<file path="src/rtl/key_switch_filter.sv">
// -----------------------------------------------------------------------------
// key_switch_filter
//
// Input conditioning ahead of the three-colour lamp controller. Both raw board
// keys are synchronised and debounced. Each debounced press becomes a
// single-cycle event. These events drive a two-state virtual wall switch:
// Key[0] toggles it and Key[1] forces it off.
//
// Parameters
//   DEBOUNCE_CNT : consecutive stable cycles needed to accept a level change
//   CNT_W        : debounce counter width, 2**CNT_W must exceed DEBOUNCE_CNT
//
// Ports
//   Sys_CLK      in  1 : system clock
//   Sys_RST      in  1 : synchronous reset, active low
//   Key          in  2 : raw push-buttons, active low, asynchronous, bouncing
//   key_state    out 2 : debounced level per key, 1 = pressed
//   press_pulse  out 2 : one-cycle pulse per key on each debounced press
//   fake_switch  out 1 : virtual switch level, 1 = on
// -----------------------------------------------------------------------------
module key_switch_filter #(
   parameter int DEBOUNCE_CNT = 250000,
   parameter int CNT_W        = 18
) (
   input  logic       Sys_CLK,
   input  logic       Sys_RST,
   input  logic [1:0] Key,
   output logic [1:0] key_state,
   output logic [1:0] press_pulse,
   output logic       fake_switch
);

   // The commit fires on the cycle where the count would reach DEBOUNCE_CNT.
   localparam logic [CNT_W-1:0] CNT_LAST = CNT_W'(DEBOUNCE_CNT - 1);

   // Two-flop synchroniser. It resets to released (1) so that no reset
   // artefact can appear as a press.
   logic [1:0] sync1_reg;
   logic [1:0] sync2_reg;

   always_ff @(posedge Sys_CLK) begin
      if (!Sys_RST) begin
         sync1_reg <= 2'b11;
         sync2_reg <= 2'b11;
      end else begin
         sync1_reg <= Key;
         sync2_reg <= sync1_reg;
      end
   end

   genvar gi;
   generate
      for (gi = 0; gi < 2; gi++) begin : g_key
         logic             stable_reg;
         logic [CNT_W-1:0] cnt_reg;
         logic             pulse_reg;

         // Any cycle in which the input agrees with the committed level
         // restarts the count, so a bounce shorter than DEBOUNCE_CNT never
         // commits. The counter clears on commit and therefore never wraps.
         always_ff @(posedge Sys_CLK) begin
            if (!Sys_RST) begin
               stable_reg <= 1'b1;
               cnt_reg    <= '0;
               pulse_reg  <= 1'b0;
            end else begin
               pulse_reg <= 1'b0;
               if (sync2_reg[gi] == stable_reg) begin
                  cnt_reg <= '0;
               end else if (cnt_reg == CNT_LAST) begin
                  stable_reg <= sync2_reg[gi];
                  cnt_reg    <= '0;
                  // Only a commit to the low (pressed) level raises an event.
                  pulse_reg  <= ~sync2_reg[gi];
               end else begin
                  cnt_reg <= cnt_reg + 1'b1;
               end
            end
         end

         assign key_state[gi]   = ~stable_reg;
         assign press_pulse[gi] = pulse_reg;
      end
   endgenerate

   // Virtual switch. When both keys press together, force-off wins.
   typedef enum logic {
      ST_OFF = 1'b0,
      ST_ON  = 1'b1
   } sw_state_t;

   sw_state_t state_reg;
   sw_state_t state_next;

   always_ff @(posedge Sys_CLK) begin
      if (!Sys_RST) begin
         state_reg <= ST_OFF;
      end else begin
         state_reg <= state_next;
      end
   end

   always_comb begin
      state_next = state_reg;
      case (state_reg)
         ST_OFF: begin
            if (press_pulse[0] && !press_pulse[1]) begin
               state_next = ST_ON;
            end
         end
         ST_ON: begin
            if (press_pulse[0] || press_pulse[1]) begin
               state_next = ST_OFF;
            end
         end
         default: state_next = ST_OFF;
      endcase
   end

   assign fake_switch = (state_reg == ST_ON);

endmodule
</file>
<file path="config.mk">
export PLATFORM = asap7
export DESIGN_NAME = key_switch_filter
export DESIGN_NICKNAME = d
export VERILOG_FILES = /design/src/rtl/key_switch_filter.sv
export SDC_FILE = /design/constraint.sdc
export NUM_CORES = 1
export LEC_CHECK = 0
export BUFFER_PORTS_ARGS = -buffer_cell BUFx4_ASAP7_75t_R
export CORE_AREA = 2 2 11.3 9.6
export CORNER = TC
export CTS_CLUSTER_DIAMETER = 25
export CTS_CLUSTER_SIZE = 8
export DETAILED_ROUTE_END_ITERATION = 10
export DIE_AREA = 0 0 13.3 11.6
export GPL_ROUTABILITY_DRIVEN = 1
export GPL_TIMING_DRIVEN = 0
export RECOVER_POWER = 50
export SYNTH_ARGS = -nofsm -noshare
export SYNTH_HDL_FRONTEND = slang
export SYNTH_SLANG_ARGS = --single-unit
</file>
<file path="constraint.sdc">
# times in ps, capacitances in fF
create_clock -name Sys_CLK -period 565 [get_ports Sys_CLK]
set_input_delay 56.5 -clock Sys_CLK [delete_from_list [all_inputs] [get_ports Sys_CLK]]
set_output_delay 56.5 -clock Sys_CLK [all_outputs]
set_load 10 [all_outputs]
</file>
* Yosys cells after proc, flatten, opt, wreduce, memory -nomap -nowiden
Index checks and enable logic that the tools add are counted.
** Storage, ports and cells
- Flip-flop bits (word level) :: 45
- Bits of input ports :: 4
** Cells by class
- $add $sub $neg :: 2
- Equal/unequal tests :: 4
- Muxes and demuxes :: 3
- Bitwise logic cells :: 10
- Reductions and logical operators :: 9
** Operator list (count)
- 18-bit by 1-bit adder with 18-bit output, second input constant :: 2
- 18-bit == test, second input constant :: 2
- 3-bit OR reduction :: 4
- 1-bit inverter :: 10
- 2-bit AND reduction :: 2
- 1-bit == test :: 2
- 1-bit 2-to-1 mux :: 2
- 1-bit one-hot mux with 2 select lines :: 1
- 1-bit logical AND :: 1
- 1-bit zero test :: 1
- 1-bit logical OR :: 1

* Depth between registers and ports, before layout
Gate-level depths: netlist of the first run.
- Word-level depth :: 4
- Mapped depth :: 6

* Worst setup path before layout of the first run
No wires, ideal clock.
- Kind :: register -> register
- From :: reg g_key[1].stable_reg
- To :: reg g_key[1].cnt_reg[13]
- Library setup time :: 20.1 ps
- Data arrival time :: 257.6 ps
- Slack :: 287.2 ps
- Stages on the path, launching flop included :: 6
- Buffers on the path :: 1
- Cell sequence :: DFFHQNx1 XOR2x2 AND2x2 OA31x2 BUFx3 AND3x2
** On the way
- Word-level cells in the longest chain between the ends :: 2
** Ends and longest elaborated chain
- from (decl) :: RTL line 54 : logic stable_reg;
- from (signal assigned) :: RTL line 71 : stable_reg <= sync2_reg[gi];
- 1-bit == test :: RTL line 68 : if (sync2_reg[gi] == stable_reg) begin
- 3-bit OR reduction (no source line)
- to (signal assigned) :: RTL line 76 : cnt_reg <= cnt_reg + 1'b1;
- to (decl) :: RTL line 55 : logic [CNT_W-1:0] cnt_reg;
Every way passes these cells.
A chain may end at the register's enable or synchronous reset.

* Worst setup path in the final report of the first run
- From :: reg g_key[1].cnt_reg[0]
- To :: reg g_key[1].cnt_reg[14]
** On the way
- Word-level cells in the longest chain between the ends :: 2
- Elaborated cells between the ends (all ways) :: 3
- Classes of those cells :: add/sub: 1; eq/ne: 1; reduce/logical: 1
** Ends and longest elaborated chain
- parallel branches: the longest is 2 deep, another holds 18-bit by 1-bit adder with 18-bit output
Parallel ways; which one is timed is not known.

==> summary.txt, run 1 <==
GRT
------------------------------------------------------------------------------
Total global routing overflow ...................................            0
Global-route wire length before repair ..........................       755 µm
Pin count of the biggest net entering global routing ............           15
Vias in the first global route ..................................        1,691
Total Routing Usage GR ..........................................       0.0365

SYNTHESIS
------------------------------------------------------------------------------
Cells after Synth ...............................................          211
Compound-gate portion of the synthesized area ...................        0.118
Mean instance size in the synthesized netlist ...................    0.141 µm²
Nets in the synthesized netlist .................................          215
Count of warnings emitted by yosys ..............................            1
Dominant combinational cell family by area after synthesis ...... simple AND/OR/NAND/NOR gates
Xor/xnor share of the synthesized area ..........................       0.0484
Number of synthesized register bits .............................           45
Adder-cell area share of the yosys netlist ......................            0
Simple-gate share of the synthesized area .......................        0.338
Post-synth cell types ...........................................           27
Mapped Area .....................................................     29.8 µm²
Share of synthesized area occupied by flip-flops and latches ....        0.440

WORST SETUP PATH
------------------------------------------------------------------------------
Register-to-register path setup slack ...........................       272 ps
Number of cell instances on the worst register-to-register path .            6
Total buffers and inverters traversed by the critical path ......            2
Maximum fanout encountered on the critical timing path ..........            9
CP cell instances ............................................... OR5x1 > BUFx2 > OR4x1 > BUFx6f > XOR2x2 > AND2x4
Crit. End Element ...............................................         flop
Family with the most delay on the worst path .................... simple AND/OR/NAND/NOR gates
Setup CP Type ................................................... flop to flop
Req. time, crit path ............................................       609 ps
Endpoint of the worst-slack reg-to-reg timing path .............. g_key[1].cnt_reg[14]
Reg-to-reg critical path startpoint ............................. g_key[1].cnt_reg[0]
Arrival time at the worst endpoint ..............................       337 ps
Delay of the slowest critical-path stage ........................        79 ps
Critical path's slowest cell ....................................     DFFHQNx1
Worst Setup Start Kind ..........................................         flop

TIMING
------------------------------------------------------------------------------
Final worst slack ...............................................       272 ps
Layout Skew .....................................................      6.66 ps
Post-route fraction of the period consumed by the critical path .        0.519
Slew @ Worst Pin ................................................      64.5 ps
TNS Setup .......................................................         0 ps
Final setup viols ...............................................            0
RSZ-0062 raised after global routing ............................           no
Highest achievable clock rate ...................................     3.41 GHz
Final min period ................................................       293 ps
Final hold violation count ......................................            0
Tightest slew margin relative to the limit ......................        0.798
Pins Over Slew Limit ............................................            0

FLOORPLAN
------------------------------------------------------------------------------
Core area .......................................................     67.3 µm²
Effective utilization at floorplan ..............................        0.443
Total I/O pin count .............................................            9
Floorplan die area ..............................................      154 µm²
Rows ............................................................           27
Die Y-Extent ....................................................      11.6 µm
Die boundary width ..............................................      13.3 µm

CLOCK NETWORK
------------------------------------------------------------------------------
Number of buffers inserted during clock tree synthesis ..........            5
Clock Path Buffers ..............................................            2
Root cell of the clock tree .....................................        BUFx2
H-tree depth reported by CTS ....................................            2
Sinks on Clock Net ..............................................           45
Worst skew pair latency .........................................        57 ps
TritonCTS clock tree ............................................        built
Cts hold-fix bufs ...............................................            0
Number of gates resized after CTS ...............................            0
Clock transition at the registers of the reported paths .........        45 ps
Number of post-CTS setup repair buffers .........................            0

WORST HOLD PATH
------------------------------------------------------------------------------
Hold path depth .................................................            3
Terminating pin of the worst hold path .......................... sync1_reg[1]
Startpoint of the tightest hold check path ......................       Key[1]
Kind of path behind the tightest hold check ..................... input pin to flop

ROUTING
------------------------------------------------------------------------------
Vias ............................................................        1,811
Total length of routed wires ....................................       450 µm
Remaining routing DRC violations ................................            0
Pre-Repair DR Iteration Count ...................................            3
Uppermost metal layer occupied by signal nets ...................           M5
DR WL M3 ........................................................       186 µm
Post-detailed-route count of antenna-violating nets .............            0
Detail Route M4 WL ..............................................        26 µm
Initial DRC Count ...............................................           77
Wire length per cell ............................................      1.60 µm
Avg Vias per Cell ...............................................         6.44
M2 wire length ..................................................       231 µm

PWR
------------------------------------------------------------------------------
Sequential fraction of design power .............................        0.591
Internal cell power .............................................   0.000126 W
Cell leakage power ..............................................      30.2 nW
Net Sw Frac .....................................................        0.211
Total power per unit cell area ..................................  4830 nW/µm²
Net switching power .............................................  0.0000336 W
Maximum VDD drop ................................................    0.00171 V
Clock share of power ............................................        0.389
Post-layout total power .........................................   0.000159 W
Combinational power share .......................................        0.020

STATUS
------------------------------------------------------------------------------
Run status ...................................................... finished clean

PLACEMENT
------------------------------------------------------------------------------
Post-placement setup slack ......................................       290 ps
DP HPWL .........................................................       321 µm
Total of buffers placed on input and output ports ...............            8
Placer's final routability congestion estimate ..................        0.542

LAYOUT
------------------------------------------------------------------------------
Number of flip-flops under the largest register name ............           36
Combined flip-flop and latch cell area ..........................     13.1 µm²
Area occupied by multi-input gates ..............................     15.1 µm²
Layout Area Growth over Synthesis ...............................        10.6%
Fraction of layout instances using a drive strength above 1 .....        0.304
Diodes inserted .................................................            0
Filler cell count ...............................................          353
Final net count .................................................          230

RUN
------------------------------------------------------------------------------
Reported max-cap violation count ................................            0

-- worst max path at each step --
stage / start / to / slack [ps] / cells past startpoint
3_3_place_gp: g_key[0].cnt_reg[0] / g_key[0].cnt_reg[8] / 290 / 6
2_1_floorplan: g_key[1].stable_reg / g_key[1].cnt_reg[13] / 287 / 5
6_report: g_key[1].cnt_reg[0] / g_key[1].cnt_reg[14] / 272 / 6
5_1_grt: g_key[1].cnt_reg[0] / g_key[1].cnt_reg[14] / 267 / 6
4_1_cts: g_key[0].cnt_reg[0] / g_key[0].cnt_reg[8] / 280 / 6
3_5_place_dp: g_key[0].cnt_reg[0] / g_key[0].cnt_reg[8] / 290 / 6
-- power groups by stage --
stage	clock [W]	combinational, W	sequential [W]
finish	0.0000620	0.00000321	0.0000942
global route	0.0000661	0.00000341	0.0000942
CTS	0.0000630	0.00000329	0.0000942
detailed placement	0	0.00000328	0.0000985
global placement	0	0.00000331	0.0000986
floorplan	0	0.00000227	0.0000985
-- cell usage in the layout, fill, tap and decap left out, drive strengths merged --
cell type	netlist	final
OAI21	15	15
NAND3	1	1
XNOR2	1	1
NOR2	3	3
AND4	4	4
DFFHQN	45	45
OR4	13	13
OR2	5	5
BUF	12	27
AO21	1	1
NAND2	23	23
OA21	1	1
OA211	8	8
INV	11	12
AND2	9	9
OA31	3	3
AND3	25	25
OR3	16	16
XOR2	8	8
NOR3	2	2
OR5	5	5
-- worst register-to-register path, delay by kind of cell (launching register included) --
family | cells | stage delay, ps
AND/OR/NAND/NOR | 3 | 111
buffers and inverters | 2 | 57
flip-flops | 1 | 79
XOR/XNOR | 1 | 35
-- final cells by class --
| type | count | share of cell area |
|---|---|---|
| flip-flops and latches | 45 | 0.398 |
| clock buffers | 7 | 0.0279 |
| well taps | 54 | 0.0477 |
| repair buffers | 8 | 0.0203 |
| plain buffers | 12 | 0.0327 |
| clock inverters | 1 | 0.00221 |
| inverters | 11 | 0.0146 |
| multi-input cells | 143 | 0.457 |
-- cells in the mapped netlist --
library cell,number,area (µm²)
OR3x2,1,0.102
AND3x1,21,1.84
BUFx2,4,0.292
XNOR2x2,1,0.160
BUFx3,5,0.437
DFFHQNx1,45,13.1
INVx1,11,0.481
AND4x1,4,0.408
OR4x2,1,0.117
OA211x2,8,0.933
AND2x4,2,0.292
NAND2x1,23,2.01
OA21x2,1,0.102
NOR2x1,3,0.262
BUFx6f,3,0.437
AND3x2,4,0.408
XOR2x2,8,1.28
OAI21x1,15,1.75
NOR3x1,2,0.321
OR3x1,15,1.31
OR4x1,12,1.22
AO21x1,1,0.0875
OA31x2,3,0.656
AND2x2,7,0.612
OR5x1,5,0.583
OR2x2,5,0.437
NAND3x1,1,0.160
-- stage by stage --
step,cells,hold WS [ps],utilization,cell area [µm²]
global route,281,12.9,0.490,33.0
floorplan,211,45.7,-,29.8
detailed placement,273,46.2,0.479,32.2
finish,281,15.2,0.490,33.0
CTS,281,15.1,0.493,33.2
global placement,273,45.8,0.479,32.2
-- routing by layer --
layer / vias to the layer above / GRT usage
M4: 5 / 0.0134
M3: 57 / 0.0605
M7: - / 0
M2: 978 / 0.0959
M6: 0 / 0
M1: 771 / -
M5: 0 / 0.00892
-- kinds of logic (layout without fill, tap and decap cells) --
group / Yosys count / in the layout
compound gates: 28 / 28
xor+xnor: 9 / 9
buf+inv: 23 / 39
flops: 45 / 45
simple gates: 106 / 106
(Power assumes the default switching activity.)
==> run 2, diff against run 1 <==
==> constraint.sdc (replaced) <==
# times in ps, capacitances in fF
create_clock -name Sys_CLK -period 270 [get_ports Sys_CLK]
set_input_delay 27 -clock Sys_CLK [delete_from_list [all_inputs] [get_ports Sys_CLK]]
set_output_delay 27 -clock Sys_CLK [all_outputs]
set_load 10 [all_outputs]
==> summary.txt, run 2 (synthesis results as in run 1) <==
ROUTING
------------------------------------------------------------------------------
Pre-Repair DR Iteration Count ...................................            2   -1
Wire length per cell ............................................      1.53 µm   -4.7%
Avg Vias per Cell ...............................................         6.37   -1.1%
Remaining routing DRC violations ................................            0   unchanged
Initial DRC Count ...............................................           40   -48%
Total length of routed wires ....................................       461 µm   +2.4%
M2 wire length ..................................................       246 µm   +6.5%
Post-detailed-route count of antenna-violating nets .............            0   unchanged
Vias ............................................................        1,925   +6.3%
DR WL M3 ........................................................       181 µm   -2.7%
Detail Route M4 WL ..............................................        26 µm   unchanged

TIMING
------------------------------------------------------------------------------
Final worst slack ...............................................      4.24 ps   -268 ps
Highest achievable clock rate ...................................     3.76 GHz   +10%
TNS Setup .......................................................         0 ps   unchanged
Final hold violation count ......................................            0   unchanged
Final setup viols ...............................................            0   unchanged
Pins Over Slew Limit ............................................            0   unchanged
RSZ-0062 raised after global routing ............................          yes
Worst hold slack across all endpoints ...........................      2.95 ps   -12.3 ps
Final min period ................................................       266 ps   -27.5 ps
Layout Skew .....................................................      6.36 ps   -0.307 ps
Post-route fraction of the period consumed by the critical path .        0.984   +0.465
Slew @ Worst Pin ................................................      62.3 ps   -2.25 ps
Tightest slew margin relative to the limit ......................        0.805   +0.00702

LAYOUT
------------------------------------------------------------------------------
Layout Area Growth over Synthesis ...............................        17.3%
Fin util ........................................................        0.520   +0.0301
Post-Layout Cell Count ..........................................          302   +7.5%
Fraction of layout instances using a drive strength above 1 .....        0.371   +0.0670
Number of flip-flops under the largest register name ............           36   unchanged
Final net count .................................................          251   +9.1%
Commonest cells after routing, fill and taps aside .............. 43 x DFFHQNx1, 23 x NAND2x1, 22 x BUFx3
Diodes inserted .................................................            0   unchanged
Filler cell count ...............................................          359   +1.7%
Most common cell after layout, fill and taps aside ..............     DFFHQNx1

WORST SETUP PATH
------------------------------------------------------------------------------
Worst setup path startpoint ..................................... g_key[1].cnt_reg[1]
Endpoint of the worst-slack reg-to-reg timing path .............. g_key[1].cnt_reg[14]
Setup CP Type ................................................... flop to flop
Maximum fanout encountered on the critical timing path ..........            8   -1
Arrival time at the worst endpoint ..............................       311 ps   -26 ps
Register-to-register path setup slack ...........................         4 ps   -268 ps
Critical path capture point ..................................... g_key[1].cnt_reg[14]
Number of cell instances on the worst register-to-register path .            6   unchanged
Reg-to-reg critical path startpoint ............................. g_key[1].cnt_reg[1]
Worst Setup Start Kind ..........................................         flop
Req. time, crit path ............................................       315 ps   -293 ps
Crit. End Element ...............................................         flop

STATUS
------------------------------------------------------------------------------
Run status ...................................................... finished clean

FLOORPLAN
------------------------------------------------------------------------------
Core area .......................................................     67.3 µm²   unchanged
Effective utilization at floorplan ..............................        0.443   unchanged
Die Y-Extent ....................................................      11.6 µm   unchanged
Total I/O pin count .............................................            9   unchanged
Die boundary width ..............................................      13.3 µm   unchanged
Floorplan die area ..............................................      154 µm²   unchanged
Rows ............................................................           27   unchanged

PWR
------------------------------------------------------------------------------
Cell leakage power ..............................................      34.9 nW   +16%
Total power per unit cell area ..................................  9540 nW/µm²   +97%
Maximum VDD drop ................................................    0.00405 V   +140%

PLACEMENT
------------------------------------------------------------------------------
Post-placement setup slack ......................................     -3.36 ps   -294 ps
DP HPWL .........................................................       312 µm   -3.0%
Placer's final routability congestion estimate ..................        0.540   -0.37%
Number of cells after detailed placement ........................          273   unchanged
Total of buffers placed on input and output ports ...............            8   unchanged

CLOCK NETWORK
------------------------------------------------------------------------------
H-tree depth reported by CTS ....................................            2   unchanged
Clock Path Buffers ..............................................            2   unchanged
TritonCTS clock tree ............................................        built
Sinks on Clock Net ..............................................           45   unchanged
Clock transition at the registers of the reported paths .........        46 ps   about the same
Number of gates resized after CTS ...............................            0   unchanged
Root cell of the clock tree .....................................        BUFx2
Number of buffers inserted during clock tree synthesis ..........            5   unchanged
Worst skew pair latency .........................................        58 ps   about the same

GRT
------------------------------------------------------------------------------
Total global routing overflow ...................................            0   unchanged
Total Routing Usage GR ..........................................       0.0358   -0.000713
Global-route wire length before repair ..........................       739 µm   -2.1%
Pin count of the biggest net entering global routing ............           16   +1
Vias in the first global route ..................................        1,643   -2.8%

WORST HOLD PATH
------------------------------------------------------------------------------
Kind of path behind the tightest hold check ..................... input pin to flop

RUN
------------------------------------------------------------------------------
Reported max-cap violation count ................................            0   unchanged

## run 2: changes by cell type in the layout (fill, tap and decap cells not counted)
cell      previous run  this run
BUFx3                4        22
BUFx4                3         8
BUFx2               16        13
DFFHQNx1            45        43
DFFHQNx2             0         2
BUFx4f               1         0
BUFx6f               2         3
INVx5                0         1
## run 2: cell type report
type,count,area [µm²],area share
tap,54,1.57,0.0450
multi-input combinational,143,15.1,0.430
buffer,12,1.17,0.0333
inverter,11,0.481,0.0137
clock buffer,6,0.802,0.0229
sequential,45,13.2,0.376
timing repair buffer,29,2.60,0.0741
clock inverter,2,0.175,0.00500
## run 2: through the flow
| stage | total power (W) | cell area, µm² |
|---|---|---|
| after floorplan | 0.000211 | 29.9 |
| after global placement | 0.000213 | 32.3 |
| after detailed placement | 0.000213 | 32.3 |
| after CTS | 0.000337 | 34.1 |
| after global routing | 0.000342 | 35.0 |
| final | 0.000334 | 35.0 |
## run 2: how the worst min path moves through the flow
stage                            start      endpoint  depth (start not counted)
after floorplan                 Key[0]  sync1_reg[0]                          2
after global placement    sync1_reg[1]  sync2_reg[1]                          1
after detailed placement  sync1_reg[1]  sync2_reg[1]                          1
after CTS                       Key[0]  sync1_reg[0]                          4
after global routing            Key[0]  sync1_reg[0]                          4
final                           Key[0]  sync1_reg[0]                          4
## run 2: where the power goes
| group | total (W) | internal, W | switching [W] |
|---|---|---|---|
| Sequential | 0.000197 | 0.000196 | 0.000000678 |
| Clock | 0.000129 | 0.0000596 | 0.0000693 |
| Combinational | 0.00000839 | 0.00000427 | 0.00000409 |
## run 2: critical path: stages (launching register included)
cell	delay (ps)
DFFHQNx1	62
OR5x1	52
BUFx6f	22
OR4x1	39
BUFx6f	23
XOR2x2	35
AND2x4	18
## run 2: per-layer routing
metal	vias to the layer above	global-route usage	part of all wire
M3	65	0.0545	0.39
M4	8	0.0137	0.056
M1	813	-	-
M2	1039	0.0987	0.53
M7	-	0	0
M6	0	0	0
M5	0	0.00918	0.015
## run 2: repair_timing
| item | CTS | global route |
|---|---|---|
| setup endpoints to repair | 8 | 2 |
| hold endpoints to repair | 2 | 0 |
| setup buffers | 8 | 10 |
| pin swaps | 2 | 2 |
| hold buffers | 3 | 0 |
==> run 3, diff against run 2 <==
--- a/config.mk
+++ b/config.mk
@@ -15,6 +15,7 @@
 export GPL_ROUTABILITY_DRIVEN = 1
 export GPL_TIMING_DRIVEN = 0
 export RECOVER_POWER = 50
+export SETUP_SLACK_MARGIN = 15.0
 export SYNTH_ARGS = -nofsm -noshare
 export SYNTH_HDL_FRONTEND = slang
 export SYNTH_SLANG_ARGS = --single-unit
==> summary.txt, run 3 (synthesis results as in run 1) <==
CLOCK NETWORK
------------------------------------------------------------------------------
Number of buffers inserted during clock tree synthesis ..........            5   unchanged
Root cell of the clock tree .....................................        BUFx2
H-tree depth reported by CTS ....................................            2   unchanged
Clock transition at the registers of the reported paths .........        41 ps   -5 ps
Sinks on Clock Net ..............................................           45   unchanged
Clock Path Buffers ..............................................            2   unchanged
Worst skew pair latency .........................................        55 ps   -2 ps
TritonCTS clock tree ............................................        built

FLOORPLAN
------------------------------------------------------------------------------
Core area .......................................................     67.3 µm²   unchanged
Rows ............................................................           27   unchanged
Die Y-Extent ....................................................      11.6 µm   unchanged
Total I/O pin count .............................................            9   unchanged
Floorplan die area ..............................................      154 µm²   unchanged
Effective utilization at floorplan ..............................        0.443   unchanged
Die boundary width ..............................................      13.3 µm   unchanged

LAYOUT
------------------------------------------------------------------------------
Design area .....................................................     34.8 µm²   -0.67%
Diodes inserted .................................................            0   unchanged
Final net count .................................................          253   +0.80%
Layout Area Growth over Synthesis ...............................        16.6%
Commonest cells after routing, fill and taps aside .............. 43 x DFFHQNx1, 23 x NAND2x1, 21 x BUFx2, 21 x AND3x1, 20 x BUFx3
Most common cell after layout, fill and taps aside ..............     DFFHQNx1
Fin util ........................................................        0.517   -0.00347
Number of flip-flops under the largest register name ............           36   unchanged
Fraction of layout instances using a drive strength above 1 .....        0.376   +0.00503

ROUTING
------------------------------------------------------------------------------
Vias ............................................................        1,915   -0.52%
Wire length per cell ............................................      1.59 µm   +3.9%
Post-detailed-route count of antenna-violating nets .............            0   unchanged
Avg Vias per Cell ...............................................         6.30   -1.2%
Remaining routing DRC violations ................................            0   unchanged
Total length of routed wires ....................................       482 µm   +4.6%
Initial DRC Count ...............................................           49   +23%
Pre-Repair DR Iteration Count ...................................            2   unchanged

WORST HOLD PATH
------------------------------------------------------------------------------
Kind of path behind the tightest hold check ..................... input pin to flop

WORST SETUP PATH
------------------------------------------------------------------------------
Crit. End Element ...............................................         flop
Family with the most delay on the worst path .................... simple AND/OR/NAND/NOR gates
Req. time, crit path ............................................       315 ps   about the same
CP cell instances ............................................... OR5x1 > BUFx6f > OR4x1 > BUFx6f > XOR2x2 > AND2x4
Maximum fanout encountered on the critical timing path ..........            7   -1
Setup CP Type ................................................... flop to flop
Total buffers and inverters traversed by the critical path ......            2   unchanged
Delay of the slowest critical-path stage ........................        62 ps   about the same
Critical path's slowest cell ....................................     DFFHQNx1
Arrival time at the worst endpoint ..............................       304 ps   -8 ps
Dominant cell type by count on the critical path ................       BUFx6f
Worst Setup Start Kind ..........................................         flop

PWR
------------------------------------------------------------------------------
Total power per unit cell area ..................................  8630 nW/µm²   -9.6%
Net Sw Frac .....................................................        0.229   +0.00744
Sequential fraction of design power .............................        0.656   +0.067
Cell leakage power ..............................................      34.4 nW   -1.4%
Post-layout total power .........................................   0.000300 W   -10%
Clock share of power ............................................        0.316   -0.070
Internal cell power .............................................   0.000231 W   -11%
Maximum VDD drop ................................................    0.00276 V   -32%
Combinational power share .......................................        0.028   +0.003
Net switching power .............................................  0.0000687 W   -7.2%

GRT
------------------------------------------------------------------------------
Vias in the first global route ..................................        1,713   +4.3%
Total Routing Usage GR ..........................................       0.0383   +0.00245
Pin count of the biggest net entering global routing ............           14   -2
Global-route wire length before repair ..........................       788 µm   +6.6%
Total global routing overflow ...................................            0   unchanged

RUN
------------------------------------------------------------------------------
Reported max-cap violation count ................................            0   unchanged

PLACEMENT
------------------------------------------------------------------------------
Total of buffers placed on input and output ports ...............            8   unchanged
Placer's final routability congestion estimate ..................        0.541   +0.22%
Placed Instance Area ............................................     32.5 µm²   +0.72%
DP HPWL .........................................................       327 µm   +5.0%

TIMING
------------------------------------------------------------------------------
Slew @ Worst Pin ................................................      64.5 ps   +2.20 ps
Worst hold slack across all endpoints ...........................      3.90 ps   +0.949 ps
Highest achievable clock rate ...................................     3.87 GHz   +2.9%
Tightest slew margin relative to the limit ......................        0.799   -0.00687
Pins Over Slew Limit ............................................            0   unchanged
Final hold violation count ......................................            0   unchanged
Final min period ................................................       258 ps   -7.51 ps
TNS Setup .......................................................         0 ps   unchanged
Post-route fraction of the period consumed by the critical path .        0.957   -0.0278
RSZ-0062 raised after global routing ............................          yes
Layout Skew .....................................................      5.06 ps   -1.30 ps
Final setup viols ...............................................            0   unchanged

STATUS
------------------------------------------------------------------------------
Run status ...................................................... finished clean

-- run 3: cell count changes in the layout (fill, tap and decap cells not counted) --
cell / delta
INVx5: -1
BUFx2: +8
BUFx4: -5
BUFx6f: +2
BUFx3: -2
BUFx4f: +1
BUFx24: -1
-- run 3: area by class of cell --
| type | instances | area, µm² |
|---|---|---|
| Fill cell | 352 | 32.5 |
| Multi-Input combinational cell | 143 | 15.1 |
| Sequential cell | 45 | 13.2 |
| Timing Repair Buffer | 31 | 2.60 |
| Tap cell | 54 | 1.57 |
| Buffer | 12 | 1.28 |
| Clock buffer | 7 | 0.554 |
| Inverter | 11 | 0.481 |
| Clock inverter | 1 | 0.0729 |
-- run 3: timing repair --
item,CTS,global route
setup buffers,16,4
pin swaps,3,1
endpoints found under the setup margin,13,9
hold buffers,2,1
hold endpoints to repair,2,1
gates cloned,0,0
resized for setup,0,0
-- run 3: worst register-to-register path, delay by kind of cell (launching register included) --
| family | cells | stage delay [ps] |
|---|---|---|
| xor+xnor | 1 | 35 |
| buf+inv | 2 | 44 |
| simple gates | 3 | 108 |
| flops | 1 | 62 |
-- run 3: power by group through the flow --
stage | clock network, W | logic [W] | registers, W
global route | 0.000103 | 0.00000890 | 0.000197
floorplan | 0 | 0.00000524 | 0.000206
finish | 0.0000948 | 0.00000845 | 0.000197
global placement | 0 | 0.00000741 | 0.000206
detailed placement | 0 | 0.00000741 | 0.000206
CTS | 0.0000966 | 0.00000864 | 0.000197
-- run 3: worst paths after layout --
kind	from	to	cells after the start	slack (ps)
worst min register to register	sync1_reg[0]	sync2_reg[0]	1	41
worst max-delay path	g_key[1].cnt_reg[2]	g_key[1].cnt_reg[14]	6	12
worst max register to register	g_key[1].cnt_reg[2]	g_key[1].cnt_reg[14]	6	12
worst min-delay path	Key[1]	sync1_reg[1]	4	4
-- run 3: per-layer routing --
metal,wire (µm),global-route usage,up-vias
M6,0,0,0
M3,193,0.0603,47
M5,8,0.00971,0
M2,255,0.103,1040
M4,25,0.0147,11
M7,0,0,-
M1,-,-,817
-- run 3: per-stage QoR --
step,setup WS (ps),instances
final,11.7,304
after global routing,6.48,304
after CTS,11.8,299
after detailed placement,-2.46,273
after global placement,-1.85,273
after floorplan,5.62,211
